==> config.mk <==
export PLATFORM = asap7
export DESIGN_NAME = softmax_accum_seq
export DESIGN_NICKNAME = d
export VERILOG_FILES = /design/src/rtl/softmax_pkg.sv /design/src/rtl/mf8_align_add.sv /design/src/rtl/softmax_accum_seq.sv
export SDC_FILE = /design/constraint.sdc
export NUM_CORES = 1
export LEC_CHECK = 0
export BUFFER_PORTS_ARGS = -buffer_cell BUFx2_ASAP7_75t_R
export CAP_MARGIN = 20
export CORE_MARGIN = 0.5
export CORE_UTILIZATION = 67
export CORNER = WC
export CTS_CLUSTER_SIZE = 25
export DETAILED_ROUTE_END_ITERATION = 10
export GPL_ROUTABILITY_DRIVEN = 1
export GPL_TIMING_DRIVEN = 1
export MAX_ROUTING_LAYER = M5
export PLACE_DENSITY = 0.87
export REMOVE_ABC_BUFFERS = 1
export SLEW_MARGIN = 20
export SYNTH_ARGS = -nofsm -noshare
export SYNTH_HDL_FRONTEND = slang
export SYNTH_HIERARCHICAL = 1
export SYNTH_MINIMUM_KEEP_SIZE = 0
export SYNTH_SLANG_ARGS = --single-unit
==> constraint.sdc <==
# times in ps, capacitances in fF
create_clock -name clk -period 1000 [get_ports clk]
set_input_delay 200 -clock clk [delete_from_list [all_inputs] [get_ports clk]]
set_output_delay 200 -clock clk [all_outputs]
set_load 2 [all_outputs]
==> src/rtl/softmax_pkg.sv <==
// Shared types and constants for the softmax denominator accumulator.
// mf8_t is the 8-bit mantissa / 8-bit biased exponent mini-float.
// A mantissa of 0x00 encodes zero; otherwise bit 7 is set.
package softmax_pkg;

  typedef struct packed {
    logic [7:0] mant;
    logic [7:0] exp;
  } mf8_t;

  typedef enum logic [2:0] {
    IDLE,
    ACCEPT,
    ALIGN,
    ADD,
    DONE
  } acc_state_e;

  localparam mf8_t       MF8_ZERO = '{mant: 8'h00, exp: 8'h00};
  localparam logic [7:0] EXP_MAX  = 8'd255;

endpackage

==> src/rtl/mf8_align_add.sv <==
// Combinational mini-float align (first half) and add/normalise (second half).
// Latency: none; the caller registers between the two halves.
// Backpressure: none, pure datapath.
module mf8_align_add
  import softmax_pkg::*;
(
  input  mf8_t       acc,
  input  mf8_t       elem,
  output logic [7:0] al_big_m,
  output logic [7:0] al_small_m,
  output logic [7:0] al_res_e,
  input  logic [7:0] add_big_m,
  input  logic [7:0] add_small_m,
  input  logic [7:0] add_res_e,
  output mf8_t       add_sum,
  output logic       add_sat
);

  logic [7:0] diff;
  logic [8:0] sum9;

  // Align: shift the smaller-exponent mantissa right; a zero operand passes the other through.
  always_comb begin
    diff       = 8'd0;
    al_big_m   = acc.mant;
    al_small_m = 8'd0;
    al_res_e   = acc.exp;
    if (acc.mant == 8'd0) begin
      // Empty accumulator: the element becomes the sum with no carry possible.
      al_big_m = elem.mant;
      al_res_e = elem.exp;
    end else if (elem.mant == 8'd0) begin
      // Zero element: accumulator flows through unchanged.
      al_big_m = acc.mant;
    end else if (acc.exp >= elem.exp) begin
      diff       = acc.exp - elem.exp;
      al_big_m   = acc.mant;
      al_small_m = (diff >= 8'd8) ? 8'd0 : (elem.mant >> diff[2:0]);
      al_res_e   = acc.exp;
    end else begin
      diff       = elem.exp - acc.exp;
      al_big_m   = elem.mant;
      al_small_m = (diff >= 8'd8) ? 8'd0 : (acc.mant >> diff[2:0]);
      al_res_e   = elem.exp;
    end
  end

  // Add and renormalise by at most one bit; saturate when the exponent would wrap.
  always_comb begin
    sum9    = {1'b0, add_big_m} + {1'b0, add_small_m};
    add_sat = 1'b0;
    add_sum = '{mant: sum9[7:0], exp: add_res_e};
    if (sum9[8]) begin
      if (add_res_e == EXP_MAX) begin
        add_sum = '{mant: 8'hFF, exp: EXP_MAX};
        add_sat = 1'b1;
      end else begin
        add_sum = '{mant: sum9[8:1], exp: add_res_e + 8'd1};
      end
    end
  end

endmodule

==> src/rtl/softmax_accum_seq.sv <==
// Sequences align -> add -> normalise over N streamed mini-float terms into one sum.
// Latency: 1 cycle start->in_ready, 3 cycles per element, 3 cycles last handshake->sum_valid.
// Backpressure: in_ready only in ACCEPT; the FSM waits there indefinitely for in_valid.
module softmax_accum_seq
  import softmax_pkg::*;
#(
  parameter int LEN_W  = 8,
  parameter int MANT_W = 8
) (
  input  logic              clk,
  input  logic              rst,
  input  logic              start,
  input  logic [LEN_W-1:0]  len,
  input  logic              in_valid,
  output logic              in_ready,
  input  logic [MANT_W-1:0] in_mant,
  input  logic [7:0]        in_exp,
  output logic              sum_valid,
  output logic [MANT_W-1:0] sum_mant,
  output logic [7:0]        sum_exp,
  output logic              busy,
  output logic              overflow
);

  acc_state_e       state_q, state_d;
  logic [LEN_W-1:0] len_q;
  logic [LEN_W-1:0] cnt_q;
  mf8_t             acc_q;
  mf8_t             elem_q;
  mf8_t             sum_q;
  logic [7:0]       big_q, small_q, res_q;
  logic             ovf_q;

  logic [7:0]       al_big_m, al_small_m, al_res_e;
  mf8_t             add_sum;
  logic             add_sat;

  mf8_align_add u_align_add (
    .acc         (acc_q),
    .elem        (elem_q),
    .al_big_m    (al_big_m),
    .al_small_m  (al_small_m),
    .al_res_e    (al_res_e),
    .add_big_m   (big_q),
    .add_small_m (small_q),
    .add_res_e   (res_q),
    .add_sum     (add_sum),
    .add_sat     (add_sat)
  );

  // State register.
  always_ff @(posedge clk) begin
    if (rst) state_q <= IDLE;
    else     state_q <= state_d;
  end

  // Next-state and state-decoded outputs.
  always_comb begin
    state_d   = state_q;
    in_ready  = 1'b0;
    sum_valid = 1'b0;
    busy      = 1'b1;
    case (state_q)
      IDLE: begin
        busy = 1'b0;
        if (start) state_d = (len != '0) ? ACCEPT : DONE;
      end
      ACCEPT: begin
        in_ready = 1'b1;
        if (in_valid) state_d = ALIGN;
      end
      ALIGN:   state_d = ADD;
      ADD:     state_d = (cnt_q == len_q) ? DONE : ACCEPT;
      DONE: begin
        sum_valid = 1'b1;
        state_d   = IDLE;
      end
      default: state_d = IDLE;
    endcase
  end

  // Datapath registers; the sum output loads only on entry to DONE and holds afterwards.
  always_ff @(posedge clk) begin
    if (rst) begin
      len_q   <= '0;
      cnt_q   <= '0;
      acc_q   <= MF8_ZERO;
      elem_q  <= MF8_ZERO;
      sum_q   <= MF8_ZERO;
      big_q   <= 8'd0;
      small_q <= 8'd0;
      res_q   <= 8'd0;
      ovf_q   <= 1'b0;
    end else begin
      case (state_q)
        IDLE: begin
          if (start) begin
            len_q <= len;
            cnt_q <= '0;
            acc_q <= MF8_ZERO;
            ovf_q <= 1'b0;
            if (len == '0) sum_q <= MF8_ZERO;
          end
        end
        ACCEPT: begin
          if (in_valid) begin
            elem_q <= '{mant: in_mant, exp: in_exp};
            cnt_q  <= cnt_q + LEN_W'(1);
          end
        end
        ALIGN: begin
          big_q   <= al_big_m;
          small_q <= al_small_m;
          res_q   <= al_res_e;
        end
        ADD: begin
          acc_q <= add_sum;
          if (add_sat) ovf_q <= 1'b1;
          if (cnt_q == len_q) sum_q <= add_sum;
        end
        default: ;
      endcase
    end
  end

  assign sum_mant = sum_q.mant;
  assign sum_exp  = sum_q.exp;
  assign overflow = ovf_q;

endmodule

### After elaboration in Yosys (flattened, before gate mapping)

Cells that the tools add are included.
Widths: inputs -> output; s select.

* add/sub/neg operators: 5
* multiply operators: 0
* divide/modulo/power cells: 0
* $lt $le $gt $ge: 3
* equal/unequal tests: 11
* shift-type cells: 2
* mux-type cells: 35
* bitwise logic cells: 0
* reductions and logical operators: 14

Operators by type and width (number)
* $mux 8: 13
* $mux 16: 5
* $pmux 16 s2: 2
* $logic_not 8->1: 3
* $add 8x1->8 const B: 2
* $ge 8x4->1 const B: 2
* $pmux 8 s2: 1
* $shr 8x3->8: 2
* $sub 8x8->8: 2
* $mux 15: 1
* $mux 3: 4
* $pmux 3 s4: 1
* $ne 2x2->1 const B: 5
* $add 8x8->9: 1
* $eq 8x8->1: 1
* $eq 8x8->1 const B: 1
* $ge 8x8->1: 1
* $reduce_and 2->1: 4
* $reduce_bool 8->1: 1
* $mux 1: 7
* $eq 3x2->1 const B: 2
* $reduce_and 3->1: 2
* $reduce_and 4->1: 1
* $reduce_bool 2->1: 2
* 4 further kinds: 4

* register bits: 92
* latch bits: 0
* RAM bits: 0
* ROM bits: 0
* input port bits: 28
* output and inout bits: 20
* word-level logic and storage cells: 83
* memories: 0

### Longest topological paths before layout

Gate-level depths: netlist of run 1.

* depth in word-level cells: 6
* mapped depth: 16
* mapped depth without buffers: 16

### By module

The synthesis of run 1 kept the hierarchy.

By module, submodules not included
* softmax_accum_seq: instances 1, cells an instance 555, area each 70.509 µm², seq. area each 26.827 µm²
* mf8_align_add: instances 1, cells an instance 328, area each 34.292 µm², seq. area each 0.000 µm²

### Worst setup path after synthesis of run 1

No wires, ideal clock.

* kind: flip-flop to flip-flop
* start: reg big_q[0]
* end: reg sum_q, in the netlist sum_mant[6]
* library setup time: 28.8 ps
* data arrival time: 644.0 ps
* required time: 971.2 ps
* slack: 327.2 ps
* stages on the path, launching flop included: 17
* path buffers: 0
* period minus slack after synthesis: 672.8 ps
* path through: DFFHQNx1 > INVx1 > AND2x2 > FAx1 > INVx1 > AO221x1 > AND2x2 > FAx1 > INVx1 > MAJx2 > MAJx2 > XNOR2x2 > AND3x1 > AOI21x1 > AND4x1 > AND3x1 > OA31x2

RTL lines
* start, declared: RTL line softmax_accum_seq.sv:31 `logic [7:0] big_q, small_q, res_q;`
* start signal, assigned: RTL line softmax_accum_seq.sv:112 `big_q <= al_big_m;`
* end signal, assigned: RTL line softmax_accum_seq.sv:119 `if (cnt_q == len_q) sum_q <= add_sum;`
* end, declared: RTL line softmax_accum_seq.sv:30 `mf8_t sum_q;`

==> results by group, run 1 <==
Run status
  • Run status: finished clean

Critical path
  • Worst-path cell chain: INVx1 -> AND2x2 -> FAx1 -> INVx1 -> AO221x1 -> AND2x2 -> FAx1 -> INVx1 -> MAJx2 -> MAJx2 -> XNOR2x2 -> AND3x1 -> AOI21x1 -> AND4x1 -> AND3x1 -> OA31x2
  • CP Class: register to register
  • R2R cell count: 16
  • R2R Path Start: big_q[0]
  • R2r endpoint: sum_mant[6]
  • Worst Path Arrival: 786 ps
  • R2R Setup Slk: 293 ps
  • Bufs and invs on worst path: 3
  • Worst EP required: 1079 ps
  • CP max FO: 2
  • Most frequent cell on the critical path: INVx1
  • Delay-heaviest family, CP: simple AND/OR/NAND/NOR gates
  • Slowest stage delay, CP: 91 ps
  • CP startpoint kind: register
  • Highest-delay cell along the critical path: DFFHQNx1
  • Endpoint class of the critical path: register

Yosys
  • Synth cell types: 43
  • Yosys warnings: 33
  • Post-synthesis sequential area ratio: 25.60%
  • Gate Count Post-Synth: 883
  • Avg Inst Size Synth: 0.1187 sq um
  • Synth top area share: 25.60%
  • Post-synthesis sequential element count: 92
  • Yosys top cell by area: DFFHQNx1
  • Synthesized area: 104.8 sq um
  • Top cells by area, synth: DFFHQNx1 (26%), OA211x2 (8.9%), BUFx2 (4.9%)

Drt
  • TritonRoute pass-1 iters: 4
  • Total Routed Length: 1895 microns
  • # DRC: 0
  • DR iter-0 viols: approximately 200
  • DR vias: 7388
  • Vias per std cell: 7.826
  • Final ANT Viol Nets: 0
  • WL per Instance: 2.007 microns

Timing
  • Final Max Tran Viols: 0
  • Rel. slew slack: 24.12%
  • Tcrit/Tclk final: a little over two thirds
  • Final WS setup: approximately 300 ps
  • Setup violators final: 0
  • Layout Skew: 7.903 ps
  • Slew @ Worst Pin: 242.8 ps
  • RSZ-0062 raised after global routing: no
  • Setup TNS: 0 ps
  • FMAX: roughly 1400 MHz
  • Post-route minimum period: 706.9 ps
  • Final Hold Fails: 0

Floorplan
  • # IOs: 48
  • Chip Height: 13.51 microns
  • Starting density of the core: 67.94%
  • Chip width: 13.51 microns
  • Row cnt: 46
  • Die area: 182.4 sq um
  • Core area: ~150 sq um

Hold path
  • Hold-critical path depth: 1
  • Min-delay src: cnt_q[3]
  • Hold Path Sink: cnt_q[3]
  • Class of the worst hold path: register to register

Final layout
  • # fillers: 773
  • Layout cell share with drive strength beyond 1: 41.43%
  • Finished Cell Area: 105.1 sq um
  • ANT cells: 0
  • Register area: 26.83 sq um
  • Area grow syn2layout: 0.3197%
  • Nets: 880
  • Multi-input logic area: 64.06 sq um

GRT
  • Total track usage: 17.05%
  • First-pass GRT wire length: 3159 microns
  • GR Overflow Total: 0
  • Pin count of the biggest net entering global routing: 50
  • Vias in the first global route: 7117

Pwr
  • PwrDens: between 2000 and 2500 nW/um^2
  • LEAKAGE: 1423 nW
  • Worst VDD drop: 0.7999 mV

Placed design
  • Area post-placement: approximately 100 sq um
  • Final GP Congestion: 0.6442
  • # port buffers: 47
  • Dpl hpwl: 1408 microns
  • Setup WS pre-CTS: about 300 ps

Clock tree
  • Htree depth: 3
  • Clock buffer depth: 2
  • Hold buffer count at CTS: 0
  • Clk root buf: BUFx4
  • TritonCTS clock tree: built
  • CTS Sinks: between 90 and 100
  • CTS Buf Count: 9
  • Post-CTS Resized: 0
  • Clk slew on worst S/H paths: 46 ps
  • Clk Latency, worst-skew pair: 99 ps
  • Postcts setup bufs: 0

Flow run
  • Max-Cap Viols: 0
-- worst register-to-register path, delay by kind of cell, from the launching register on --
family,cells,stage delay [ps]
and+or+nand+nor,5,198
adders and majority gates,4,170
AOI/OAI and AO/OA,3,108
DFF,1,91
xor gates and xnor gates,1,44
buffers and inverters,3,76
-- cells by family (layout without fill, tap and decap cells) --
family	Yosys count	count (layout)	synth area share, %
and+or+nand+nor	259	259	23.01
AOI/OAI and AO/OA	256	256	29.66
buffers and inverters	221	190	13.27
DFF	92	92	25.60
xor gates and xnor gates	42	42	6.483
adders and majority gates	13	13	1.976
-- cell usage in the layout (no fill, tap or decap), types with 3 or more instances in the layout --
master and count:
MAJx2 8, AOI211x1 7, AO31x2 3, AND4x1 24, XNOR2x2 25, OA31x2 17
XOR2x1 3, BUFx2 54, AO22x1 13, AND2x2 54, AO21x1 44, NAND2x1 47
OR5x1 5, XOR2x2 13, OA211x2 80, AOI21x1 30, OR2x2 24, INVx2 3
INVx1 112, OR4x1 8, AOI221x1 3, OA21x2 32, NOR2x1 22, AO21x2 10
OAI21x1 12, BUFx4f 4, FAx1 5, AND3x1 46, DFFHQNx1 92, OR3x1 17
BUFx4 9
-- registers in the layout, summed over array words and instances (netlist names) --
signal / cells
overflow: 1
small_q: 8
state_q: 3
cnt_q: 8
elem_q: 16
acc_q: 16
big_q: 8
sum_exp: 8
res_q: 8
len_q: 8
sum_mant: 8
-- cells in the mapped netlist, drive strengths merged --
cell type,instances
OA31,17
OA21,32
AOI211,7
AOI221,3
NOR3,1
AND2,56
OR4,10
OA211,80
NOR2,22
XNOR2,26
AO22,13
OA221,1
BUF,106
FA,5
OR3,17
AND3,46
XOR2,16
NAND3,1
AO31,3
MAJ,8
AO221,2
AND5,4
NAND2,47
INV,115
AO21,54
DFFHQN,92
AOI21,30
AO32,2
AND4,26
OR2,24
OR5,5
OAI21,12
-- metrics by stage --
| stage | hold slack, ps | cells | total power [W] | util, % |
|---|---|---|---|---|
| after CTS | 103.7 | 942 | 0.0002225 | 68.01 |
| after global placement | 100.4 | 924 | 0.0001716 | 66.56 |
| final | 104.1 | 944 | 0.0002239 | 68.16 |
| after detailed placement | 103.8 | 926 | 0.0001738 | 66.73 |
| after global routing | 109.7 | 944 | 0.0002296 | 68.16 |
| after floorplan | 95.20 | 777 | 0.0001627 | - |
-- report_power, final --
group / switching [W] / leakage, nW / internal (W)
Sequential: 0.00000351 / 238 / 0.0000924
Clock: 0.0000323 / 29.7 / 0.0000201
Combinational: 0.0000403 / 1160 / 0.0000339
Total: 0.0000761 / 1420 / 0.000146
-- per-layer routing --
metal / up-vias / global-route usage [%] / wire [microns]
M5: 0 / 2.789 / 43
M1: 2906 / - / -
M3: 434 / 28.80 / 1011
M7: - / - / 0
M4: 66 / 2.234 / 138
M6: 0 / - / 0
M2: 3982 / 29.32 / 703
-- worst max-delay path by stage --
stage,end,cells past startpoint,slack (ps),from
2_1_floorplan,small_q[1],11,293,acc_q[0]
3_3_place_gp,sum_mant[6],16,310,big_q[0]
4_1_cts,sum_mant[6],16,293,big_q[0]
3_5_place_dp,sum_mant[6],16,297,big_q[0]
6_report,sum_mant[6],16,293,big_q[0]
5_1_grt,sum_mant[6],16,261,big_q[0]
-- layout make-up --
class	instances	area share, %
timing repair buffer	59	4.299
tap	92	2.552
clock inverter	5	0.6934
sequential	92	25.52
clock buffer	11	1.179
multi-input combinational	570	60.93
inverter	115	4.826
(Power assumes the default switching activity.)
==> inputs of run 2 (changes only) <==
--- a/config.mk
+++ b/config.mk
@@ -8,14 +8,14 @@
 export BUFFER_PORTS_ARGS = -buffer_cell BUFx2_ASAP7_75t_R
 export CAP_MARGIN = 20
 export CORE_MARGIN = 0.5
-export CORE_UTILIZATION = 67
+export CORE_UTILIZATION = 62
 export CORNER = WC
 export CTS_CLUSTER_SIZE = 25
 export DETAILED_ROUTE_END_ITERATION = 10
 export GPL_ROUTABILITY_DRIVEN = 1
 export GPL_TIMING_DRIVEN = 1
 export MAX_ROUTING_LAYER = M5
-export PLACE_DENSITY = 0.87
+export PLACE_DENSITY = 0.82
 export REMOVE_ABC_BUFFERS = 1
 export SLEW_MARGIN = 20
 export SYNTH_ARGS = -nofsm -noshare
==> constraint.sdc (replaced) <==
# times in ps, capacitances in fF
create_clock -name clk -period 710 [get_ports clk]
set_input_delay 142 -clock clk [delete_from_list [all_inputs] [get_ports clk]]
set_output_delay 142 -clock clk [all_outputs]
set_load 2 [all_outputs]
==> run 2 against run 1 <==
Against the previous run: utilization shrank 4.6 points; setup slack worse by 270 ps; highest routed layer unchanged; critical endpoint unchanged; wire length shrank 2.3%; largest cell class unchanged; global-route usage down 1.8 points; final cell count rose by 1.5%; clock skew increased by 1.3 ps; combinational power increased by 41%; sequential share of layout area down 0.40 points; register-to-register slack got worse by 270 ps.
==> results by group, run 2 (synthesized netlist as in run 1, its figures left out) <==
Run status
  • Run status: finished clean (unchanged)

Placed design
  • Setup WS pre-CTS: 12.84 ps (was 297.4 ps)
  • Dpl hpwl: 1350 microns (was 1408 microns)
  • Area post-placement: 103.4 sq um (was 102.9 sq um)
  • Final GP Congestion: 0.6201 (was 0.6442)
  • # port buffers: 47 (unchanged)

Clock tree
  • Clk root buf: BUFx4 (unchanged)
  • Clock buffer depth: 2 (unchanged)
  • Clk Latency, worst-skew pair: 101 ps (was 99 ps)
  • Post-CTS Resized: 0 (unchanged)
  • Hold buffer count at CTS: 0 (unchanged)
  • Htree depth: 3 (unchanged)
  • CTS Buf Count: 9 (unchanged)
  • TritonCTS clock tree: built (unchanged)
  • CTS Sinks: 92 (unchanged)
  • Clk slew on worst S/H paths: 47 ps (was 46 ps)

Timing
  • Post-route minimum period: 689.9 ps (was 706.9 ps)
  • Final Hold Fails: 0 (unchanged)
  • Slew @ Worst Pin: 246.6 ps (was 242.8 ps)
  • Setup violators final: 0 (unchanged)
  • Final Max Tran Viols: 0 (unchanged)
  • Rel. slew slack: 22.93% (was 24.12%)
  • FMAX: 1450 MHz (was 1415 MHz)
  • Layout Skew: 9.236 ps (was 7.903 ps)
  • Tcrit/Tclk final: 97.16% (was 70.69%)
  • RSZ-0062 raised after global routing: yes (was no)
  • Final WS setup: 20.14 ps (was 293.1 ps)

Critical path
  • R2R Setup Slk: 20 ps (was 293 ps)
  • Endpoint class of the critical path: register (unchanged)
  • CP startpoint kind: register (unchanged)
  • R2R cell count: 16 (unchanged)
  • CP max FO: 2 (unchanged)
  • R2R Path Start: small_q[0] (was big_q[0])
  • CP Class: register to register (unchanged)
  • Worst EP required: 791 ps (was 1079 ps)
  • Worst Path Arrival: 770 ps (was 786 ps)
  • R2r endpoint: sum_mant[6] (unchanged)

Final layout
  • Layout cell share with drive strength beyond 1: 42.11% (was 41.43%)
  • Nets: 890 (was 880)
  • Most common cell after layout, fill and taps aside: INVx1 (unchanged)
  • Top flop regs: acc_q (16), elem_q (16) (unchanged)
  • ANT cells: 0 (unchanged)
  • # fillers: 905 (was 773)
  • Area grow syn2layout: 1.920% (was 0.3197%)
  • Finished Cell Area: 106.8 sq um (was 105.1 sq um)
  • Multi-input logic area: 64.06 sq um (unchanged)
  • Most frequent cells in the layout: INVx1 (112), DFFHQNx1 (92), OA211x2 (80) (unchanged)
  • Register area: 26.83 sq um (unchanged)

Flow run
  • Max-Cap Viols: 0 (unchanged)

GRT
  • GR Overflow Total: 0 (unchanged)
  • Total track usage: 15.22% (was 17.05%)
  • Vias in the first global route: 6728 (was 7117)
  • Pin count of the biggest net entering global routing: 42 (was 50)
  • First-pass GRT wire length: 3046 microns (was 3159 microns)

Floorplan
  • Starting density of the core: 62.40% (was 67.94%)
  • Row cnt: 48 (was 46)
  • Core area: 168.0 sq um (was 154.3 sq um)
  • Chip width: 14.00 microns (was 13.51 microns)
  • # IOs: 48 (unchanged)
  • Chip Height: 14.00 microns (was 13.51 microns)
  • Die area: 196.0 sq um (was 182.4 sq um)

Pwr
  • Power, Total: 0.0003232 W (was 0.0002239 W)
  • LEAKAGE: 1450 nW (was 1423 nW)
  • PwrDens: 3026 nW/um^2 (was 2129 nW/um^2)
  • Worst VDD drop: 1.395 mV (was 0.7999 mV)

Drt
  • WL per Instance: 1.932 microns (was 2.007 microns)
  • M3 wire len: 959 microns (was 1011 microns)
  • TritonRoute pass-1 iters: 4 (unchanged)
  • Uppermost layer routed: M5 (unchanged)
  • DR iter-0 viols: 230 (was 198)
  • DR vias: 7286 (was 7388)
  • Routed wl M4: 118 microns (was 138 microns)
  • Routed length on M2: 729 microns (was 703 microns)
  • # DRC: 0 (unchanged)
  • Total Routed Length: 1851 microns (was 1895 microns)
  • Final ANT Viol Nets: 0 (unchanged)
  • Vias per std cell: 7.605 (was 7.826)

Hold path
  • Hold Path Sink: cnt_q[0] (was cnt_q[3])
  • Class of the worst hold path: primary input to register (was register to register)
  • Hold-critical path depth: 2 (was 1)
  • Min-delay src: rst (was cnt_q[3])
-- run 2: through the flow --
stage	util [%]	hold WS, ps	setup TNS, ps	instances
floorplan	-	95.20	0	777
global placement	61.45	104.6	0	933
detailed placement	61.59	107.0	0	935
CTS	63.17	58.57	0	951
global route	63.59	55.26	-11.29	958
finish	63.59	61.91	0	958
-- run 2: critical path, cell delays in order (launching register included) --
cell and delay (ps):
DFFHQNx1 89, INVx1 21, AND2x2 37, FAx1 51, INVx1 23, AO221x1 49, AND2x2 35, FAx1 30
INVx1 25, MAJx2 43, MAJx2 42, XNOR2x2 43, AND3x1 30, AOI21x1 18, AND4x1 51, AND3x1 43
OA31x2 40
-- run 2: worst max-delay path by stage --
stage                  end       start  depth (start not counted)  slack, ps
6_report       sum_mant[6]  small_q[0]                         16         20
5_1_grt        sum_mant[6]  small_q[0]                         16        -11
4_1_cts        sum_mant[6]    big_q[0]                         16          7
3_5_place_dp   sum_mant[6]    big_q[0]                         16         13
3_3_place_gp   sum_mant[6]    big_q[0]                         16         22
2_1_floorplan   small_q[1]    acc_q[0]                         11          3
-- run 2: repair_timing --
item	in CTS	in global routing
setup buffers	0	3
setup endpoints to repair	0	1
endpoints found under the hold margin	0	0
-- run 2: cell type report --
class | count | share of cell area, %
multi-input cells | 570 | 59.98
clock inverters | 5 | 1.106
flip-flops and latches | 92 | 25.12
inverters | 115 | 4.750
repair buffers | 69 | 5.051
well taps | 96 | 2.621
clock buffers | 11 | 1.379
-- run 2: per-layer routing --
metal,up-vias,track usage (%)
M2,3920,27.32
M1,2926,-
M3,384,24.77
M4,56,1.568
M6,0,-
M5,0,3.051
M7,-,-
-- run 2: power breakdown --
group          leakage, nW  switching (W)  internal, W
logic                 1180      0.0000564    0.0000482
registers              238     0.00000485     0.000130
clock network         36.2      0.0000470    0.0000353
